[config.mk]
export PLATFORM = asap7
export DESIGN_NAME = mxint8_block_assembler_flat
export DESIGN_NICKNAME = d
export VERILOG_FILES = /design/src/rtl/mxint8_block_assembler_if.sv /design/src/rtl/mxint8_block_assembler.sv /design/src/flat_wrapper.sv
export SDC_FILE = /design/constraint.sdc
export NUM_CORES = 1
export LEC_CHECK = 0
export ABC_AREA = 1
export BUFFER_PORTS_ARGS = -buffer_cell BUFx2_ASAP7_75t_R
export CORE_MARGIN = 1.5
export CORE_UTILIZATION = 56
export CORNER = BC
export DETAILED_ROUTE_END_ITERATION = 12
export PLACE_DENSITY_LB_ADDON = 0.08
export SYNTH_ARGS = -nofsm -noshare
export SYNTH_HDL_FRONTEND = slang
export SYNTH_SLANG_ARGS = --single-unit
[constraint.sdc]
# times in ps, capacitances in fF
create_clock -name clk -period 190 [get_ports clk]
set_input_delay 9.5 -clock clk [delete_from_list [all_inputs] [get_ports clk]]
set_output_delay 9.5 -clock clk [all_outputs]
set_load 0.5 [all_outputs]
[src/rtl/mxint8_block_assembler_if.sv]
// -----------------------------------------------------------------------------
// mxint8_block_assembler_if
// Purpose : bundles the serial element stream, the parallel block output and
//           the block status signals of the MXINT8 block assembler.
// Signals :
//   in_valid_i / in_ready_o   element handshake (source -> assembler)
//   in_elem_i                 MXINT8 element
//   in_scale_i                shared E8M0 scale, taken with element 0 only
//   out_elements_o            assembled block, element i at [i*ELEM_WIDTH +: ELEM_WIDTH]
//   out_scale_o               latched block scale
//   out_valid_o / out_ready_i block handshake (assembler -> negate stage)
//   data_ready_o              one-cycle pulse on the first cycle of out_valid_o
//   block_count_o             blocks consumed since reset (wrapping)
//   sat_flag_o                present only with MXINT8_SAT_NEG_EN defined
// Modports: slave  = the assembler itself
//           master = the surrounding source / sink
// -----------------------------------------------------------------------------
interface mxint8_block_assembler_if #(
    parameter int BLOCK_SIZE  = 32,
    parameter int ELEM_WIDTH  = 8,
    parameter int SCALE_WIDTH = 8,
    parameter int CNT_WIDTH   = 16
);
    logic                             in_valid_i;
    logic                             in_ready_o;
    logic [ELEM_WIDTH-1:0]            in_elem_i;
    logic [SCALE_WIDTH-1:0]           in_scale_i;
    logic [BLOCK_SIZE*ELEM_WIDTH-1:0] out_elements_o;
    logic [SCALE_WIDTH-1:0]           out_scale_o;
    logic                             out_valid_o;
    logic                             out_ready_i;
    logic                             data_ready_o;
    logic [CNT_WIDTH-1:0]             block_count_o;
`ifdef MXINT8_SAT_NEG_EN
    logic                             sat_flag_o;
`endif

    modport slave (
        input  in_valid_i,
        input  in_elem_i,
        input  in_scale_i,
        input  out_ready_i,
        output in_ready_o,
        output out_elements_o,
        output out_scale_o,
        output out_valid_o,
        output data_ready_o,
        output block_count_o
`ifdef MXINT8_SAT_NEG_EN
        , output sat_flag_o
`endif
    );

    modport master (
        output in_valid_i,
        output in_elem_i,
        output in_scale_i,
        output out_ready_i,
        input  in_ready_o,
        input  out_elements_o,
        input  out_scale_o,
        input  out_valid_o,
        input  data_ready_o,
        input  block_count_o
`ifdef MXINT8_SAT_NEG_EN
        , input sat_flag_o
`endif
    );
endinterface

[src/rtl/mxint8_block_assembler.sv]
// -----------------------------------------------------------------------------
// mxint8_block_assembler
// Purpose : collects BLOCK_SIZE serial MXINT8 elements plus one shared scale
//           into a parallel block for the negate stage. The block is held
//           stable (out_valid_o high) until out_ready_i, and data_ready_o
//           pulses on the first cycle the block is presented.
// Ports   :
//   clk    rising-edge clock
//   rst_n  asynchronous active-low reset
//   bus    mxint8_block_assembler_if.slave (see interface header)
// Option  : MXINT8_SAT_NEG_EN -- clamp the most negative element code to the
//           next code up (0x80 -> 0x81 for 8 bits) so the downstream negation
//           is exactly representable, and drive bus.sat_flag_o.
// -----------------------------------------------------------------------------
module mxint8_block_assembler #(
    parameter int BLOCK_SIZE  = 32,
    parameter int ELEM_WIDTH  = 8,
    parameter int SCALE_WIDTH = 8,
    parameter int CNT_WIDTH   = 16
) (
    input  logic                      clk,
    input  logic                      rst_n,
    mxint8_block_assembler_if.slave   bus
);
    localparam int IDX_W = $clog2(BLOCK_SIZE);
    localparam logic [IDX_W-1:0]      LAST_IDX = IDX_W'(BLOCK_SIZE - 1);
    localparam logic [ELEM_WIDTH-1:0] MOST_NEG = {1'b1, {(ELEM_WIDTH-1){1'b0}}};

    typedef enum logic {
        FILL = 1'b0,
        FULL = 1'b1
    } state_t;

    state_t                 state_reg;
    state_t                 state_next;
    logic [IDX_W-1:0]       wr_idx_reg;
    logic [IDX_W-1:0]       wr_idx_next;
    logic                   first_reg;
    logic [SCALE_WIDTH-1:0] scale_reg;
    logic [CNT_WIDTH-1:0]   count_reg;

    logic                   accept;
    logic                   accept_last;
    logic                   consume;
    logic [ELEM_WIDTH-1:0]  elem_store;

    // The handshakes are qualified by state, so an element offered during
    // FULL (even in the consume cycle) is never taken.
    assign accept      = bus.in_valid_i && (state_reg == FILL);
    assign accept_last = accept && (wr_idx_reg == LAST_IDX);
    assign consume     = bus.out_ready_i && (state_reg == FULL);

`ifdef MXINT8_SAT_NEG_EN
    logic clamp;
    logic sat_flag_reg;

    assign clamp      = (bus.in_elem_i == MOST_NEG);
    assign elem_store = clamp ? (MOST_NEG | ELEM_WIDTH'(1)) : bus.in_elem_i;

    // Accumulates over the block being filled; cleared when the block is
    // handed off so the next block starts clean.
    always_ff @(posedge clk or negedge rst_n) begin
        if (!rst_n) begin
            sat_flag_reg <= 1'b0;
        end else if (consume) begin
            sat_flag_reg <= 1'b0;
        end else if (accept && clamp) begin
            sat_flag_reg <= 1'b1;
        end
    end

    assign bus.sat_flag_o = sat_flag_reg;
`else
    assign elem_store = bus.in_elem_i;
`endif

    // ---------------- FSM: state register ----------------
    always_ff @(posedge clk or negedge rst_n) begin
        if (!rst_n) begin
            state_reg <= FILL;
        end else begin
            state_reg <= state_next;
        end
    end

    // ---------------- FSM: next-state logic ----------------
    always_comb begin
        state_next = state_reg;
        case (state_reg)
            FILL:    if (accept_last) state_next = FULL;
            FULL:    if (consume)     state_next = FILL;
            default: state_next = FILL;
        endcase
    end

    // ---------------- FSM: outputs ----------------
    // first_reg is only ever set on the edge that enters FULL, so gating it
    // with FULL yields exactly one pulse per block.
    always_comb begin
        bus.in_ready_o   = (state_reg == FILL);
        bus.out_valid_o  = (state_reg == FULL);
        bus.data_ready_o = (state_reg == FULL) && first_reg;
    end

    // ---------------- datapath ----------------
    always_comb begin
        wr_idx_next = wr_idx_reg;
        if (accept_last) begin
            wr_idx_next = '0;
        end else if (accept) begin
            wr_idx_next = wr_idx_reg + IDX_W'(1);
        end
    end

    always_ff @(posedge clk or negedge rst_n) begin
        if (!rst_n) begin
            wr_idx_reg <= '0;
            first_reg  <= 1'b0;
            scale_reg  <= '0;
            count_reg  <= '0;
        end else begin
            wr_idx_reg <= wr_idx_next;
            first_reg  <= accept_last;
            if (accept && (wr_idx_reg == '0)) begin
                scale_reg <= bus.in_scale_i;
            end
            // Natural binary wrap from all-ones back to zero.
            if (consume) begin
                count_reg <= count_reg + CNT_WIDTH'(1);
            end
        end
    end

    // One register per slot; a slot changes only when it is the write target,
    // so the whole block is frozen while in FULL.
    for (genvar gi = 0; gi < BLOCK_SIZE; gi++) begin : g_slot
        logic [ELEM_WIDTH-1:0] slot_reg;

        always_ff @(posedge clk or negedge rst_n) begin
            if (!rst_n) begin
                slot_reg <= '0;
            end else if (accept && (wr_idx_reg == IDX_W'(gi))) begin
                slot_reg <= elem_store;
            end
        end

        assign bus.out_elements_o[gi*ELEM_WIDTH +: ELEM_WIDTH] = slot_reg;
    end

    assign bus.out_scale_o   = scale_reg;
    assign bus.block_count_o = count_reg;

endmodule

[src/flat_wrapper.sv]
// flat-port wrapper written by rule: the top's interface ports become plain ports
module mxint8_block_assembler_flat 
#(
    parameter int BLOCK_SIZE  = 32,
    parameter int ELEM_WIDTH  = 8,
    parameter int SCALE_WIDTH = 8,
    parameter int CNT_WIDTH   = 16
)
  (clk, rst_n, bus_in_valid_i, bus_in_elem_i, bus_in_scale_i, bus_out_ready_i, bus_in_ready_o, bus_out_elements_o, bus_out_scale_o, bus_out_valid_o, bus_data_ready_o, bus_block_count_o);
  mxint8_block_assembler_if #(.BLOCK_SIZE(BLOCK_SIZE), .ELEM_WIDTH(ELEM_WIDTH), .SCALE_WIDTH(SCALE_WIDTH), .CNT_WIDTH(CNT_WIDTH)) bus_i ();
  input  logic clk;
  input  logic rst_n;
  input wire logic [$bits(bus_i.in_valid_i)-1:0] bus_in_valid_i;
  input wire logic [$bits(bus_i.in_elem_i)-1:0] bus_in_elem_i;
  input wire logic [$bits(bus_i.in_scale_i)-1:0] bus_in_scale_i;
  input wire logic [$bits(bus_i.out_ready_i)-1:0] bus_out_ready_i;
  output wire logic [$bits(bus_i.in_ready_o)-1:0] bus_in_ready_o;
  output wire logic [$bits(bus_i.out_elements_o)-1:0] bus_out_elements_o;
  output wire logic [$bits(bus_i.out_scale_o)-1:0] bus_out_scale_o;
  output wire logic [$bits(bus_i.out_valid_o)-1:0] bus_out_valid_o;
  output wire logic [$bits(bus_i.data_ready_o)-1:0] bus_data_ready_o;
  output wire logic [$bits(bus_i.block_count_o)-1:0] bus_block_count_o;
  assign bus_i.in_valid_i = bus_in_valid_i;
  assign bus_i.in_elem_i = bus_in_elem_i;
  assign bus_i.in_scale_i = bus_in_scale_i;
  assign bus_i.out_ready_i = bus_out_ready_i;
  assign bus_in_ready_o = bus_i.in_ready_o;
  assign bus_out_elements_o = bus_i.out_elements_o;
  assign bus_out_scale_o = bus_i.out_scale_o;
  assign bus_out_valid_o = bus_i.out_valid_o;
  assign bus_data_ready_o = bus_i.data_ready_o;
  assign bus_block_count_o = bus_i.block_count_o;
  mxint8_block_assembler #(.BLOCK_SIZE(BLOCK_SIZE), .ELEM_WIDTH(ELEM_WIDTH), .SCALE_WIDTH(SCALE_WIDTH), .CNT_WIDTH(CNT_WIDTH)) u_core (.clk(clk), .rst_n(rst_n), .bus(bus_i));
endmodule
==> results of run 1 <==
==> cells in the final DEF, fill, tap and decap left out, types with 14 or more instances in the layout <==
cell         instances
BUFx2              389
INVx1              298
DFFASRHQNx1        287
TIEHIx1            287
NOR2x1             218
AO21x1             176
NAND2x1             65
OAI21x1             64
BUFx3               43
BUFx8               41
NAND2x2             40
AO21x2              26
BUFx6f              21
AND2x2              16
AND3x1              14
==> routing by layer <==
layer	global-route usage	vias to the layer above	wire [um]
M7	0	-	0
M6	0	0	0
M5	0.0258	0	184
M4	0.0455	225	687
M3	0.243	1052	2270
M2	0.270	7420	1520
M1	-	5008	-
==> kinds of logic (layout without fill, tap and decap cells) <==
kind of cell / after synthesis / count (layout)
flops: 287 / 287
simple gates: 372 / 372
compound gates: 273 / 273
buf+inv: 364 / 804
xor+xnor: 13 / 13
other cells: 1 / 287
==> what timing repair did <==
item | 4_1_cts | 5_1_grt
resized for setup | 0 | 4
hold endpoints to repair | 357 | 0
endpoints found under the setup margin | 0 | 65
hold buffers | 80 | 0
setup buffers | 0 | 15
==> power by group <==
part	internal [W]	total [W]	switching, W
clock network	0.00119	0.00199	0.000796
registers	0.00338	0.00371	0.000329
logic	0.00188	0.00382	0.00195
==> worst max-delay path, delay by kind of cell, from the launching register on <==
| kind | cells | cell delay, ps |
|---|---|---|
| DFF | 1 | 54 |
| buffers and inverters | 3 | 52 |
| and+or+nand+nor | 2 | 50 |
| AOI/OAI and AO/OA | 1 | 11 |
==> final timing paths <==
check / end / cells past startpoint
setup / recovery: u_core.bus.out_scale_o[7]$_DFFE_PN0P_ / 6
hold / removal: u_core.wr_idx_reg[0]$_DFFE_PN0P_ / 5
setup reg to reg: u_core.bus.out_scale_o[7]$_DFFE_PN0P_ / 6
hold reg to reg: u_core.bus.block_count_o[3]$_DFFE_PN0P_ / 1
max in group asynchronous: u_core.bus.out_scale_o[6]$_DFFE_PN0P_ / 6
min in group asynchronous: u_core.g_slot[23].slot_reg[6]$_DFFE_PN0P_ / 5
==> layout make-up <==
class	count	area (um2)	area share
Clock buffer	57	8.97	0.0363
Clock inverter	1	0.0729	0.000295
Inverter	299	13.1	0.0531
Multi-Input combinational cell	658	64.4	0.261
Sequential cell	287	109	0.441
Tap cell	136	3.97	0.0161
Tie cell	287	12.6	0.0509
Timing Repair Buffer	447	34.9	0.141
==> stage by stage <==
stage                     worst slack (ps)  total power [W]  setup TNS (ps)
after floorplan                       7.36          0.00608               0
after global placement                5.75          0.00746               0
after detailed placement              3.72          0.00751               0
after CTS                            0.370          0.00954               0
after global routing                 -2.01          0.00986           -4.63
final                              0.00203          0.00952               0
==> metrics.txt, run 1 <==
# TYPE chip_impl_metric gauge
chip_impl_metric{name="drive_gt1_frac",unit=""} 0.299
chip_impl_metric{name="postLayoutCoreUtil",unit=""} 0.724
chip_impl_metric{name="slew_headroom",unit=""} 0.579
chip_impl_metric{name="placement.cell_area",unit="um2"} 230
chip_impl_info{name="worstSetupPathType",value="flip-flop to flip-flop"} 1
chip_impl_metric{name="global_route_wire_length_before_repair",unit="um"} 7000
chip_impl_metric{name="totalWireLength",unit="um"} 4660
chip_impl_info{name="synth_comb_area_leader",value="simple AND/OR/NAND/NOR gates"} 1
chip_impl_info{name="yosysMostFrequentCell",value="INVx1"} 1
chip_impl_metric{name="drt_drc_violations_left",unit=""} 0
chip_impl_metric{name="clock_tree.buffer_depth",unit=""} 3
chip_impl_info{name="yosys.area.top_type",value="DFFASRHQNx1"} 1
chip_impl_metric{name="maximum_number_of_pins_on_one_net_before_global_route_repair",unit=""} 37
chip_impl_metric{name="leakage",unit="nW"} 113
chip_impl_metric{name="worst_skew_pair.late_latency",unit="ps"} 69
chip_impl_metric{name="fill_cells",unit=""} 1774
chip_impl_metric{name="syn_inst",unit=""} 1310
chip_impl_info{name="setup.worst_path.start_class",value="flip-flop"} 1
chip_impl_metric{name="finish.net_count",unit=""} 2034
chip_impl_metric{name="antennaDiodeCount",unit=""} 0
chip_impl_metric{name="timing.clock.skew",unit="ps"} 3.97
chip_impl_metric{name="ys.warnings.count",unit=""} 1
chip_impl_metric{name="port_buffers",unit=""} 302
chip_impl_info{name="synthFlopType",value="DFFASRHQNx1"} 1
chip_impl_metric{name="number_of_cts_inserted_buffers",unit=""} 34
chip_impl_metric{name="die_w",unit="um"} 21.6
chip_impl_metric{name="grt_overflow_total",unit=""} 0
chip_impl_info{name="critPathLaunch",value="u_core.bus.out_valid_o$_DFF_PN0_"} 1
chip_impl_info{name="status",value="finished clean"} 1
chip_impl_metric{name="area_growth_from_synthesis_to_layout",unit="%"} 26.8
chip_impl_metric{name="place_inst",unit=""} 2018
chip_impl_info{name="hold_path.class",value="input pin to flip-flop"} 1
chip_impl_metric{name="clock_sink_count",unit=""} 287
chip_impl_metric{name="vias",unit=""} 13700
chip_impl_metric{name="synth-xor-area-share",unit=""} 0.0107
chip_impl_metric{name="slew_viol_final",unit=""} 0
chip_impl_metric{name="synth_top_area_frac",unit=""} 0.559
chip_impl_info{name="critical_path.cell_chain",value="AND3x1 > BUFx10 > AND3x1 > BUFx2 > AO21x1 > BUFx2"} 1
chip_impl_metric{name="dieHeight",unit="um"} 21.6
chip_impl_metric{name="vias_in_the_first_global_route",unit=""} 12300
chip_impl_info{name="worst_setup_path_end_kind",value="flip-flop"} 1
chip_impl_metric{name="synthDistinctLibCells",unit=""} 26
chip_impl_metric{name="final.period_utilization",unit=""} 1.00
chip_impl_metric{name="async_sr_flop_fraction",unit=""} 1.00
chip_impl_metric{name="dieArea",unit="um2"} 468
chip_impl_metric{name="coreArea",unit="um2"} 341
chip_impl_metric{name="avgRoutedWirePerCell",unit="um"} 2.15
chip_impl_metric{name="detailedPlacementHpwl",unit="um"} 3300
chip_impl_metric{name="post-route-min-period",unit="ps"} 190
chip_impl_info{name="critical_path.slowest_cell",value="DFFASRHQNx1"} 1
chip_impl_metric{name="crit_path_max_incr_delay",unit="ps"} 54
chip_impl_metric{name="worst_slew_pin_slew",unit="ps"} 135
chip_impl_metric{name="synth-seq-area-share",unit=""} 0.559
chip_impl_metric{name="largest_register_ff_count",unit=""} 256
chip_impl_metric{name="post-route-cell-area",unit="um2"} 247
chip_impl_metric{name="vias_per_cell",unit=""} 6.31
chip_impl_metric{name="detail_route.iter0.violations",unit=""} 358
chip_impl_metric{name="synth.avg_cell_area",unit="um2"} 0.149
chip_impl_metric{name="synth_compound_area_frac",unit=""} 0.135
chip_impl_metric{name="worst-r2r-setup-slack",unit="ps"} 0.002
chip_impl_metric{name="timing.critical_path.fanout_max",unit=""} 18
chip_impl_metric{name="achievable-frequency",unit="MHz"} 5260
chip_impl_metric{name="drtPass1Iterations",unit=""} 4
chip_impl_info{name="min-delay-start",value="bus_in_valid_i"} 1
chip_impl_metric{name="count_of_boundary_i_o_pins",unit=""} 303
chip_impl_metric{name="post_layout_nonfiller_instances",unit=""} 2172
chip_impl_metric{name="final-setup-viol-count",unit=""} 0
chip_impl_metric{name="cp_data_arrival_time",unit="ps"} 243
chip_impl_info{name="worst_reg2reg_path_startpoint",value="u_core.bus.out_valid_o$_DFF_PN0_"} 1
chip_impl_metric{name="synthesis.area",unit="um2"} 195
chip_impl_metric{name="finalHoldViolations",unit=""} 0
chip_impl_metric{name="drt.antenna.violating_nets",unit=""} 0
chip_impl_metric{name="critPathRequiredTime",unit="ps"} 243
chip_impl_info{name="synth.area.top_cells",value="DFFASRHQNx1 56%, NOR2x1 9.8%, AO21x1 7.9%, INVx1 6.7%, OAI21x1 3.8%"} 1
chip_impl_metric{name="clkSlewWorstSetupHoldPaths",unit="ps"} 13
chip_impl_metric{name="number_of_h_tree_levels",unit=""} 2
chip_impl_info{name="grt_setup_unrepaired",value="true"} 1
chip_impl_metric{name="grt_usage",unit=""} 0.119
chip_impl_metric{name="power-per-cell-area",unit="mW/mm2"} 38600
chip_impl_metric{name="start_util",unit=""} 0.571
chip_impl_metric{name="postSynthRegisterBits",unit=""} 287
chip_impl_metric{name="core.rowCount",unit=""} 68
chip_impl_metric{name="synth_simple_gate_area_frac",unit=""} 0.185
chip_impl_metric{name="power.ir.vdd_worst",unit="uV"} 9000
chip_impl_metric{name="final.hold.worst_slack",unit="ps"} 3.62
chip_impl_metric{name="gpl.final_weighted_congestion",unit=""} 0.568
chip_impl_info{name="cts_root_buf",value="BUFx4"} 1
chip_impl_metric{name="timing.max_cap.violations",unit=""} 0
chip_impl_info{name="synthTopCellsByCount",value="299 x INVx1, 287 x DFFASRHQNx1, 218 x NOR2x1"} 1
chip_impl_metric{name="adder_and_majority_cell_fraction_of_the_synthesized_area",unit=""} 0
chip_impl_info{name="tritoncts_clock_tree",value="built"} 1
Power figures use the tool's default switching activity.
==> inputs of run 2 (changes only) <==
Settings changed: PLACE_DENSITY from default to 0.82, PLACE_DENSITY_LB_ADDON 0.08 to default, REMOVE_ABC_BUFFERS from default to 1.
==> run 2 against run 1 <==
  * Final area decreased by 0.33%
  * Via count increased by 2.4%
  * Die area unchanged
  * Sequential power barely moved
  * Fmax is 3.6% higher
  * Register-to-register slack better by 7 ps
  * Sequential share of layout area increased by 0.15 points
  * First-iteration DRC count is 24% lower
==> metrics.txt, run 2 (synthesis results as in run 1) <==
# TYPE chip_impl_metric gauge
chip_impl_metric{name="final-setup-viol-count",unit=""} 0
chip_impl_metric{name="start_util",unit=""} 0.571
chip_impl_metric{name="fill_cells",unit=""} 1641
chip_impl_metric{name="number_of_h_tree_levels",unit=""} 2
chip_impl_metric{name="number_of_cts_inserted_buffers",unit=""} 34
chip_impl_metric{name="leakage",unit="nW"} 113
chip_impl_metric{name="dieArea",unit="um2"} 468
chip_impl_metric{name="timing.clock.skew",unit="ps"} 4.07
chip_impl_info{name="cts_root_buf",value="BUFx4"} 1
chip_impl_metric{name="cp_data_arrival_time",unit="ps"} 237
chip_impl_metric{name="vias_in_the_first_global_route",unit=""} 12500
chip_impl_info{name="hold_path.class",value="input pin to flip-flop"} 1
chip_impl_metric{name="post-route-min-period",unit="ps"} 183
chip_impl_metric{name="core.rowCount",unit=""} 68
chip_impl_metric{name="antennaDiodeCount",unit=""} 0
chip_impl_metric{name="crit_path_max_incr_delay",unit="ps"} 45
chip_impl_metric{name="drt.antenna.violating_nets",unit=""} 0
chip_impl_metric{name="count_of_boundary_i_o_pins",unit=""} 303
chip_impl_info{name="critical_path.cell_chain",value="BUFx6f > AND2x2 > AND2x4 > BUFx4f > AND3x1 > BUFx2 > AO21x1"} 1
chip_impl_metric{name="detail_route.iter0.violations",unit=""} 271
chip_impl_metric{name="clock_sink_count",unit=""} 287
chip_impl_metric{name="post_layout_nonfiller_instances",unit=""} 2165
chip_impl_metric{name="finalHoldViolations",unit=""} 0
chip_impl_metric{name="setup_slack_after_placement",unit="ps"} 1.60
chip_impl_metric{name="vias",unit=""} 14000
chip_impl_metric{name="grt_use_m3",unit=""} 0.256
chip_impl_metric{name="clock_tree.buffer_depth",unit=""} 3
chip_impl_info{name="worstSetupPathType",value="flip-flop to flip-flop"} 1
chip_impl_metric{name="maximum_number_of_pins_on_one_net_before_global_route_repair",unit=""} 68
chip_impl_metric{name="coreArea",unit="um2"} 341
chip_impl_metric{name="critPathRequiredTime",unit="ps"} 244
chip_impl_info{name="leading_cell_type_in_the_layout_fill_and_taps_excluded",value="BUFx2"} 1
chip_impl_metric{name="drtPass1Iterations",unit=""} 4
chip_impl_metric{name="worst_skew_pair.late_latency",unit="ps"} 68
chip_impl_metric{name="power.ir.vdd_worst",unit="uV"} 9450
chip_impl_metric{name="grt_usage",unit=""} 0.122
chip_impl_metric{name="detailedPlacementHpwl",unit="um"} 3380
chip_impl_metric{name="clkSlewWorstSetupHoldPaths",unit="ps"} 12
chip_impl_metric{name="final.period_utilization",unit=""} 0.965
chip_impl_metric{name="die_w",unit="um"} 21.6
chip_impl_metric{name="gpl.final_weighted_congestion",unit=""} 0.581
chip_impl_metric{name="avgRoutedWirePerCell",unit="um"} 2.21
chip_impl_metric{name="totalWireLength",unit="um"} 4780
chip_impl_metric{name="drt_drc_violations_left",unit=""} 0
chip_impl_metric{name="slew_headroom",unit=""} 0.575
chip_impl_metric{name="drive_gt1_frac",unit=""} 0.297
chip_impl_metric{name="largest_register_ff_count",unit=""} 256
chip_impl_info{name="worst_setup_path_end_kind",value="flip-flop"} 1
chip_impl_info{name="grt.busiest_layer",value="M2"} 1
chip_impl_metric{name="timing.max_cap.violations",unit=""} 0
chip_impl_metric{name="dieHeight",unit="um"} 21.6
chip_impl_info{name="status",value="finished clean"} 1
chip_impl_metric{name="slew_viol_final",unit=""} 0
chip_impl_metric{name="achievable-frequency",unit="MHz"} 5450
chip_impl_metric{name="m4_layer_usage_reported_by_global_route",unit=""} 0.0390
chip_impl_metric{name="global_route_wire_length_before_repair",unit="um"} 7130
chip_impl_info{name="setup.worst_path.start_class",value="flip-flop"} 1
chip_impl_metric{name="grt_overflow_total",unit=""} 0
chip_impl_info{name="timing.critical_path.max_delay_family",value="simple AND/OR/NAND/NOR gates"} 1
chip_impl_metric{name="worst_slew_pin_slew",unit="ps"} 136
chip_impl_metric{name="final.hold.worst_slack",unit="ps"} 2.90
chip_impl_metric{name="layout_setup_ws",unit="ps"} 6.67
chip_impl_metric{name="globalRoutem2Util",unit=""} 0.281
chip_impl_info{name="critical_path.slowest_cell",value="DFFASRHQNx1"} 1
chip_impl_metric{name="design_power_total",unit="W"} 0.00938
chip_impl_metric{name="port_buffers",unit=""} 302
chip_impl_info{name="layout.cells.most_common_list",value="387 x BUFx2, 297 x INVx1, 287 x DFFASRHQNx1, 287 x TIEHIx1, 218 x NOR2x1"} 1
chip_impl_metric{name="area_growth_from_synthesis_to_layout",unit="%"} 26.4
chip_impl_metric{name="power-per-cell-area",unit="mW/mm2"} 38100
chip_impl_info{name="tritoncts_clock_tree",value="built"} 1
chip_impl_metric{name="timing.critical_path.fanout_max",unit=""} 8
chip_impl_metric{name="finish.net_count",unit=""} 2033
chip_impl_info{name="grt_setup_unrepaired",value="false"} 1
chip_impl_metric{name="vias_per_cell",unit=""} 6.48
chip_impl_metric{name="place_inst",unit=""} 2017
chip_impl_metric{name="cp.buffers_inverters",unit=""} 3
[run 2: worst paths after layout]
| path | depth (start not counted) | endpoint | startpoint | slack [ps] |
|---|---|---|---|---|
| worst max-delay path | 7 | u_core.bus.out_scale_o[3]$_DFFE_PN0P_ | u_core.wr_idx_reg[3]$_DFFE_PN0P_ | 7 |
| min in group asynchronous | 6 | u_core.g_slot[30].slot_reg[2]$_DFFE_PN0P_ | rst_n | 12 |
| worst min register to register | 1 | u_core.bus.block_count_o[9]$_DFFE_PN0P_ | u_core.bus.block_count_o[9]$_DFFE_PN0P_ | 45 |
| worst min-delay path | 5 | u_core.wr_idx_reg[0]$_DFFE_PN0P_ | bus_in_valid_i | 3 |
| max in group asynchronous | 7 | u_core.g_slot[11].slot_reg[4]$_DFFE_PN0P_ | rst_n | 61 |
| worst max register to register | 7 | u_core.bus.out_scale_o[3]$_DFFE_PN0P_ | u_core.wr_idx_reg[3]$_DFFE_PN0P_ | 7 |
[run 2: power by group]
| part | switching (W) | leakage [nW] | internal [W] |
|---|---|---|---|
| combinational | 0.00197 | 74.8 | 0.00187 |
| sequential | 0.000340 | 31.3 | 0.00338 |
| clock | 0.000790 | 6.68 | 0.00103 |
[run 2: worst min-delay path: stages]
cell and delay, ps:
BUFx2 11, BUFx2 14, BUFx2 13, AND2x2 15, XOR2x2 19
[run 2: layout make-up]
cell class	count	area [um2]	area share
timing repair buffer	445	35.1	0.143
multi-input combinational	659	64.6	0.263
clock inverter	1	0.0729	0.000296
sequential	287	109	0.442
tie	287	12.6	0.0510
tap	136	3.97	0.0161
inverter	299	13.1	0.0533
clock buffer	51	7.81	0.0318
[run 2: through the flow]
stage / TNS, ps / area (um2) / util
5_1_grt: 0 / 246 / 0.721
3_3_place_gp: 0 / 230 / 0.675
2_1_floorplan: -11585 / 199 / -
6_report: 0 / 246 / 0.721
3_5_place_dp: 0 / 230 / 0.675
4_1_cts: 0 / 244 / 0.716
[run 2: per-layer routing]
metal | routed length (um) | up-vias
M7 | 0 | -
M6 | 0 | 0
M5 | 145 | 0
M4 | 793 | 207
M3 | 2380 | 1302
M2 | 1470 | 7522
M1 | - | 5001
[run 2: repair_timing]
item,in CTS,in global routing
cloned,1,0
setup buffers,2,16
hold endpoints to repair,394,0
setup endpoints to repair,6,54
gates resized for setup,1,6
hold buffers,77,0
pin swaps,1,5
==> inputs of run 3 (changes only) <==
Settings changed: GPL_TIMING_DRIVEN from default to 0.
==> run 3 against run 2 <==
  * The flow now finishes with violations (setup timing)
  * Worst setup slack lost 15 ps
  * First-iteration DRC count grew 31%
  * Total power grew 5.2%
  * Die area is the same
  * Sequential power is essentially flat
  * Clock-buffer cell count grew 2
  * Critical endpoint is now u_core.g_slot[26].slot_reg[5]$_DFFE_PN0P_
  * Largest cell class unchanged
==> metrics.txt, run 3 (synthesis results as in run 1) <==
# TYPE chip_impl_metric gauge
chip_impl_metric{name="grt_overflow_total",unit=""} 0
chip_impl_info{name="hold_path.class",value="input pin to flip-flop"} 1
chip_impl_metric{name="worst_skew_pair.late_latency",unit="ps"} 73
chip_impl_info{name="grt_setup_unrepaired",value="true"} 1
chip_impl_metric{name="post-route-min-period",unit="ps"} 199
chip_impl_metric{name="drt.antenna.violating_nets",unit=""} 0
chip_impl_metric{name="cp_data_arrival_time",unit="ps"} 253
chip_impl_metric{name="timing.clock.skew",unit="ps"} 7.53
chip_impl_info{name="worstSetupPathType",value="flip-flop to flip-flop"} 1
chip_impl_metric{name="multi_input_area",unit="um2"} 68.1
chip_impl_metric{name="totalWireLength",unit="um"} 5080
chip_impl_metric{name="route.m3.wl",unit="um"} 2560
chip_impl_metric{name="count_of_boundary_i_o_pins",unit=""} 303
chip_impl_metric{name="start_util",unit=""} 0.571
chip_impl_metric{name="antennaDiodeCount",unit=""} 0
chip_impl_info{name="layout.cells.most_common_list",value="392 x BUFx2, 297 x INVx1, 287 x DFFASRHQNx1, 287 x TIEHIx1, 198 x NOR2x1"} 1
chip_impl_metric{name="detail_route.iter0.violations",unit=""} 356
chip_impl_metric{name="coreArea",unit="um2"} 341
chip_impl_info{name="status",value="finished, violations left"} 1
chip_impl_metric{name="fill_cells",unit=""} 1483
chip_impl_metric{name="vias_in_the_first_global_route",unit=""} 13200
chip_impl_info{name="cts_root_buf",value="BUFx4"} 1
chip_impl_metric{name="layout_setup_ws",unit="ps"} -8.59
chip_impl_metric{name="number_of_h_tree_levels",unit=""} 2
chip_impl_metric{name="vias_per_cell",unit=""} 6.58
chip_impl_metric{name="postLayoutCoreUtil",unit=""} 0.763
chip_impl_metric{name="drive_gt1_frac",unit=""} 0.334
chip_impl_metric{name="maximum_number_of_pins_on_one_net_before_global_route_repair",unit=""} 106
chip_impl_metric{name="dieHeight",unit="um"} 21.6
chip_impl_metric{name="worst_slew_pin_slew",unit="ps"} 181
chip_impl_metric{name="clock_tree.buffer_depth",unit=""} 3
chip_impl_info{name="setup.worst_path.start_class",value="flip-flop"} 1
chip_impl_metric{name="m4_wirelength",unit="um"} 843
chip_impl_metric{name="vias",unit=""} 14600
chip_impl_metric{name="detailedPlacementHpwl",unit="um"} 3340
chip_impl_metric{name="slew_viol_final",unit=""} 0
chip_impl_info{name="violations",value="setup timing"} 1
chip_impl_metric{name="clkSlewWorstSetupHoldPaths",unit="ps"} 14
chip_impl_metric{name="number_of_cts_inserted_buffers",unit=""} 34
chip_impl_metric{name="core.rowCount",unit=""} 68
chip_impl_metric{name="achievable-frequency",unit="MHz"} 5040
chip_impl_metric{name="largest_register_ff_count",unit=""} 256
chip_impl_metric{name="regArea",unit="um2"} 109
chip_impl_metric{name="critPathRequiredTime",unit="ps"} 245
chip_impl_metric{name="final-setup-viol-count",unit=""} 95
chip_impl_metric{name="drtPass1Iterations",unit=""} 4
chip_impl_info{name="min-delay-start",value="bus_in_valid_i"} 1
chip_impl_metric{name="slew_headroom",unit=""} 0.435
chip_impl_metric{name="finish.net_count",unit=""} 2092
chip_impl_metric{name="finalHoldViolations",unit=""} 0
chip_impl_metric{name="final.hold.worst_slack",unit="ps"} 2.84
chip_impl_info{name="leading_cell_type_in_the_layout_fill_and_taps_excluded",value="BUFx2"} 1
chip_impl_metric{name="grt_usage",unit=""} 0.126
chip_impl_metric{name="port_buffers",unit=""} 302
chip_impl_info{name="worst_reg2reg_path_startpoint",value="u_core.bus.out_valid_o$_DFF_PN0_"} 1
chip_impl_metric{name="power-per-cell-area",unit="mW/mm2"} 37900
chip_impl_metric{name="timing.critical_path.fanout_max",unit=""} 8
chip_impl_metric{name="drt_drc_violations_left",unit=""} 0
chip_impl_info{name="tritoncts_clock_tree",value="built"} 1
chip_impl_metric{name="gpl.final_weighted_congestion",unit=""} 0.571
chip_impl_metric{name="timing.max_cap.violations",unit=""} 0
chip_impl_info{name="worst_setup_path_end_kind",value="flip-flop"} 1
chip_impl_metric{name="route.layer.m2.wl",unit="um"} 1500
chip_impl_metric{name="global_route_wire_length_before_repair",unit="um"} 7400
chip_impl_metric{name="clock_sink_count",unit=""} 287
chip_impl_metric{name="area_growth_from_synthesis_to_layout",unit="%"} 33.7
chip_impl_metric{name="avgRoutedWirePerCell",unit="um"} 2.28
chip_impl_metric{name="die_w",unit="um"} 21.6
chip_impl_metric{name="dieArea",unit="um2"} 468
chip_impl_metric{name="leakage",unit="nW"} 132
chip_impl_metric{name="final.period_utilization",unit=""} 1.05
chip_impl_info{name="critPathLaunch",value="u_core.bus.out_valid_o$_DFF_PN0_"} 1
chip_impl_metric{name="power.ir.vdd_worst",unit="uV"} 8610
## run 3: cell types whose count changed in the layout (fill, tap and decap cells not counted), sizes merged
| cell | previous run | this run |
|---|---|---|
| BUF | 496 | 550 |
| AND3 | 16 | 17 |
| NAND2 | 106 | 112 |
## run 3: power by group
part	switching, W	internal [W]	total, W
Sequential	0.000343	0.00338	0.00372
Combinational	0.00210	0.00205	0.00414
Clock	0.000808	0.00119	0.00200
Total	0.00325	0.00662	0.00987
## run 3: timing repair
item | 4_1_cts | 5_1_grt
hold buffers | 83 | 0
pin swaps | 35 | 27
gates cloned | 7 | 12
endpoints found under the setup margin | 269 | 197
setup buffers | 63 | 21
endpoints found under the hold margin | 134 | 0
## run 3: final timing paths
kind / end / slack (ps) / cells past startpoint
setup / recovery: u_core.g_slot[26].slot_reg[5]$_DFFE_PN0P_ / -9 / 6
setup reg to reg: u_core.g_slot[26].slot_reg[5]$_DFFE_PN0P_ / -9 / 6
max in group asynchronous: u_core.g_slot[27].slot_reg[4]$_DFFE_PN0P_ / 119 / 6
min in group asynchronous: u_core.g_slot[13].slot_reg[2]$_DFFE_PN0P_ / 7 / 6
hold / removal: u_core.wr_idx_reg[0]$_DFFE_PN0P_ / 3 / 5
hold reg to reg: u_core.bus.block_count_o[3]$_DFFE_PN0P_ / 44 / 1
## run 3: per-stage QoR
stage          worst slack (ps)  power, W  instance area (um2)  setup TNS, ps  cells
6_report                  -8.59   0.00987                  260           -336   2226
5_1_grt                   -11.9    0.0102                  260           -792   2226
3_5_place_dp               -151   0.00746                  229         -20989   1987
4_1_cts                   -2.97   0.00966                  254          -14.5   2194
2_1_floorplan             -98.8   0.00594                  199         -11585   1531
3_3_place_gp               -185   0.00738                  225         -69371   1969
## run 3: per-layer routing
layer,global-route usage,up-vias,part of all wire
M3,0.270,1369,0.50
M6,0,0,0
M2,0.274,7919,0.30
M5,0.0242,0,0.034
M1,-,5128,-
M7,0,-,0
M4,0.0478,233,0.17
## run 3: worst max-delay path, cell delays in order, from the launching register on
cell and delay (ps):
DFFASRHQNx1 58, BUFx3 22, AND3x4 26, BUFx12f 18, BUFx6f 16, NAND2x2 16
AO21x2 20
## run 3: area by class of cell
cell class,instances,share of cell area
inverters,299,0.0505
multi-input cells,666,0.262
clock inverters,1,0.000336
clock buffers,53,0.0338
repair buffers,497,0.172
well taps,136,0.0152
tie cells,287,0.0483
flip-flops and latches,287,0.418
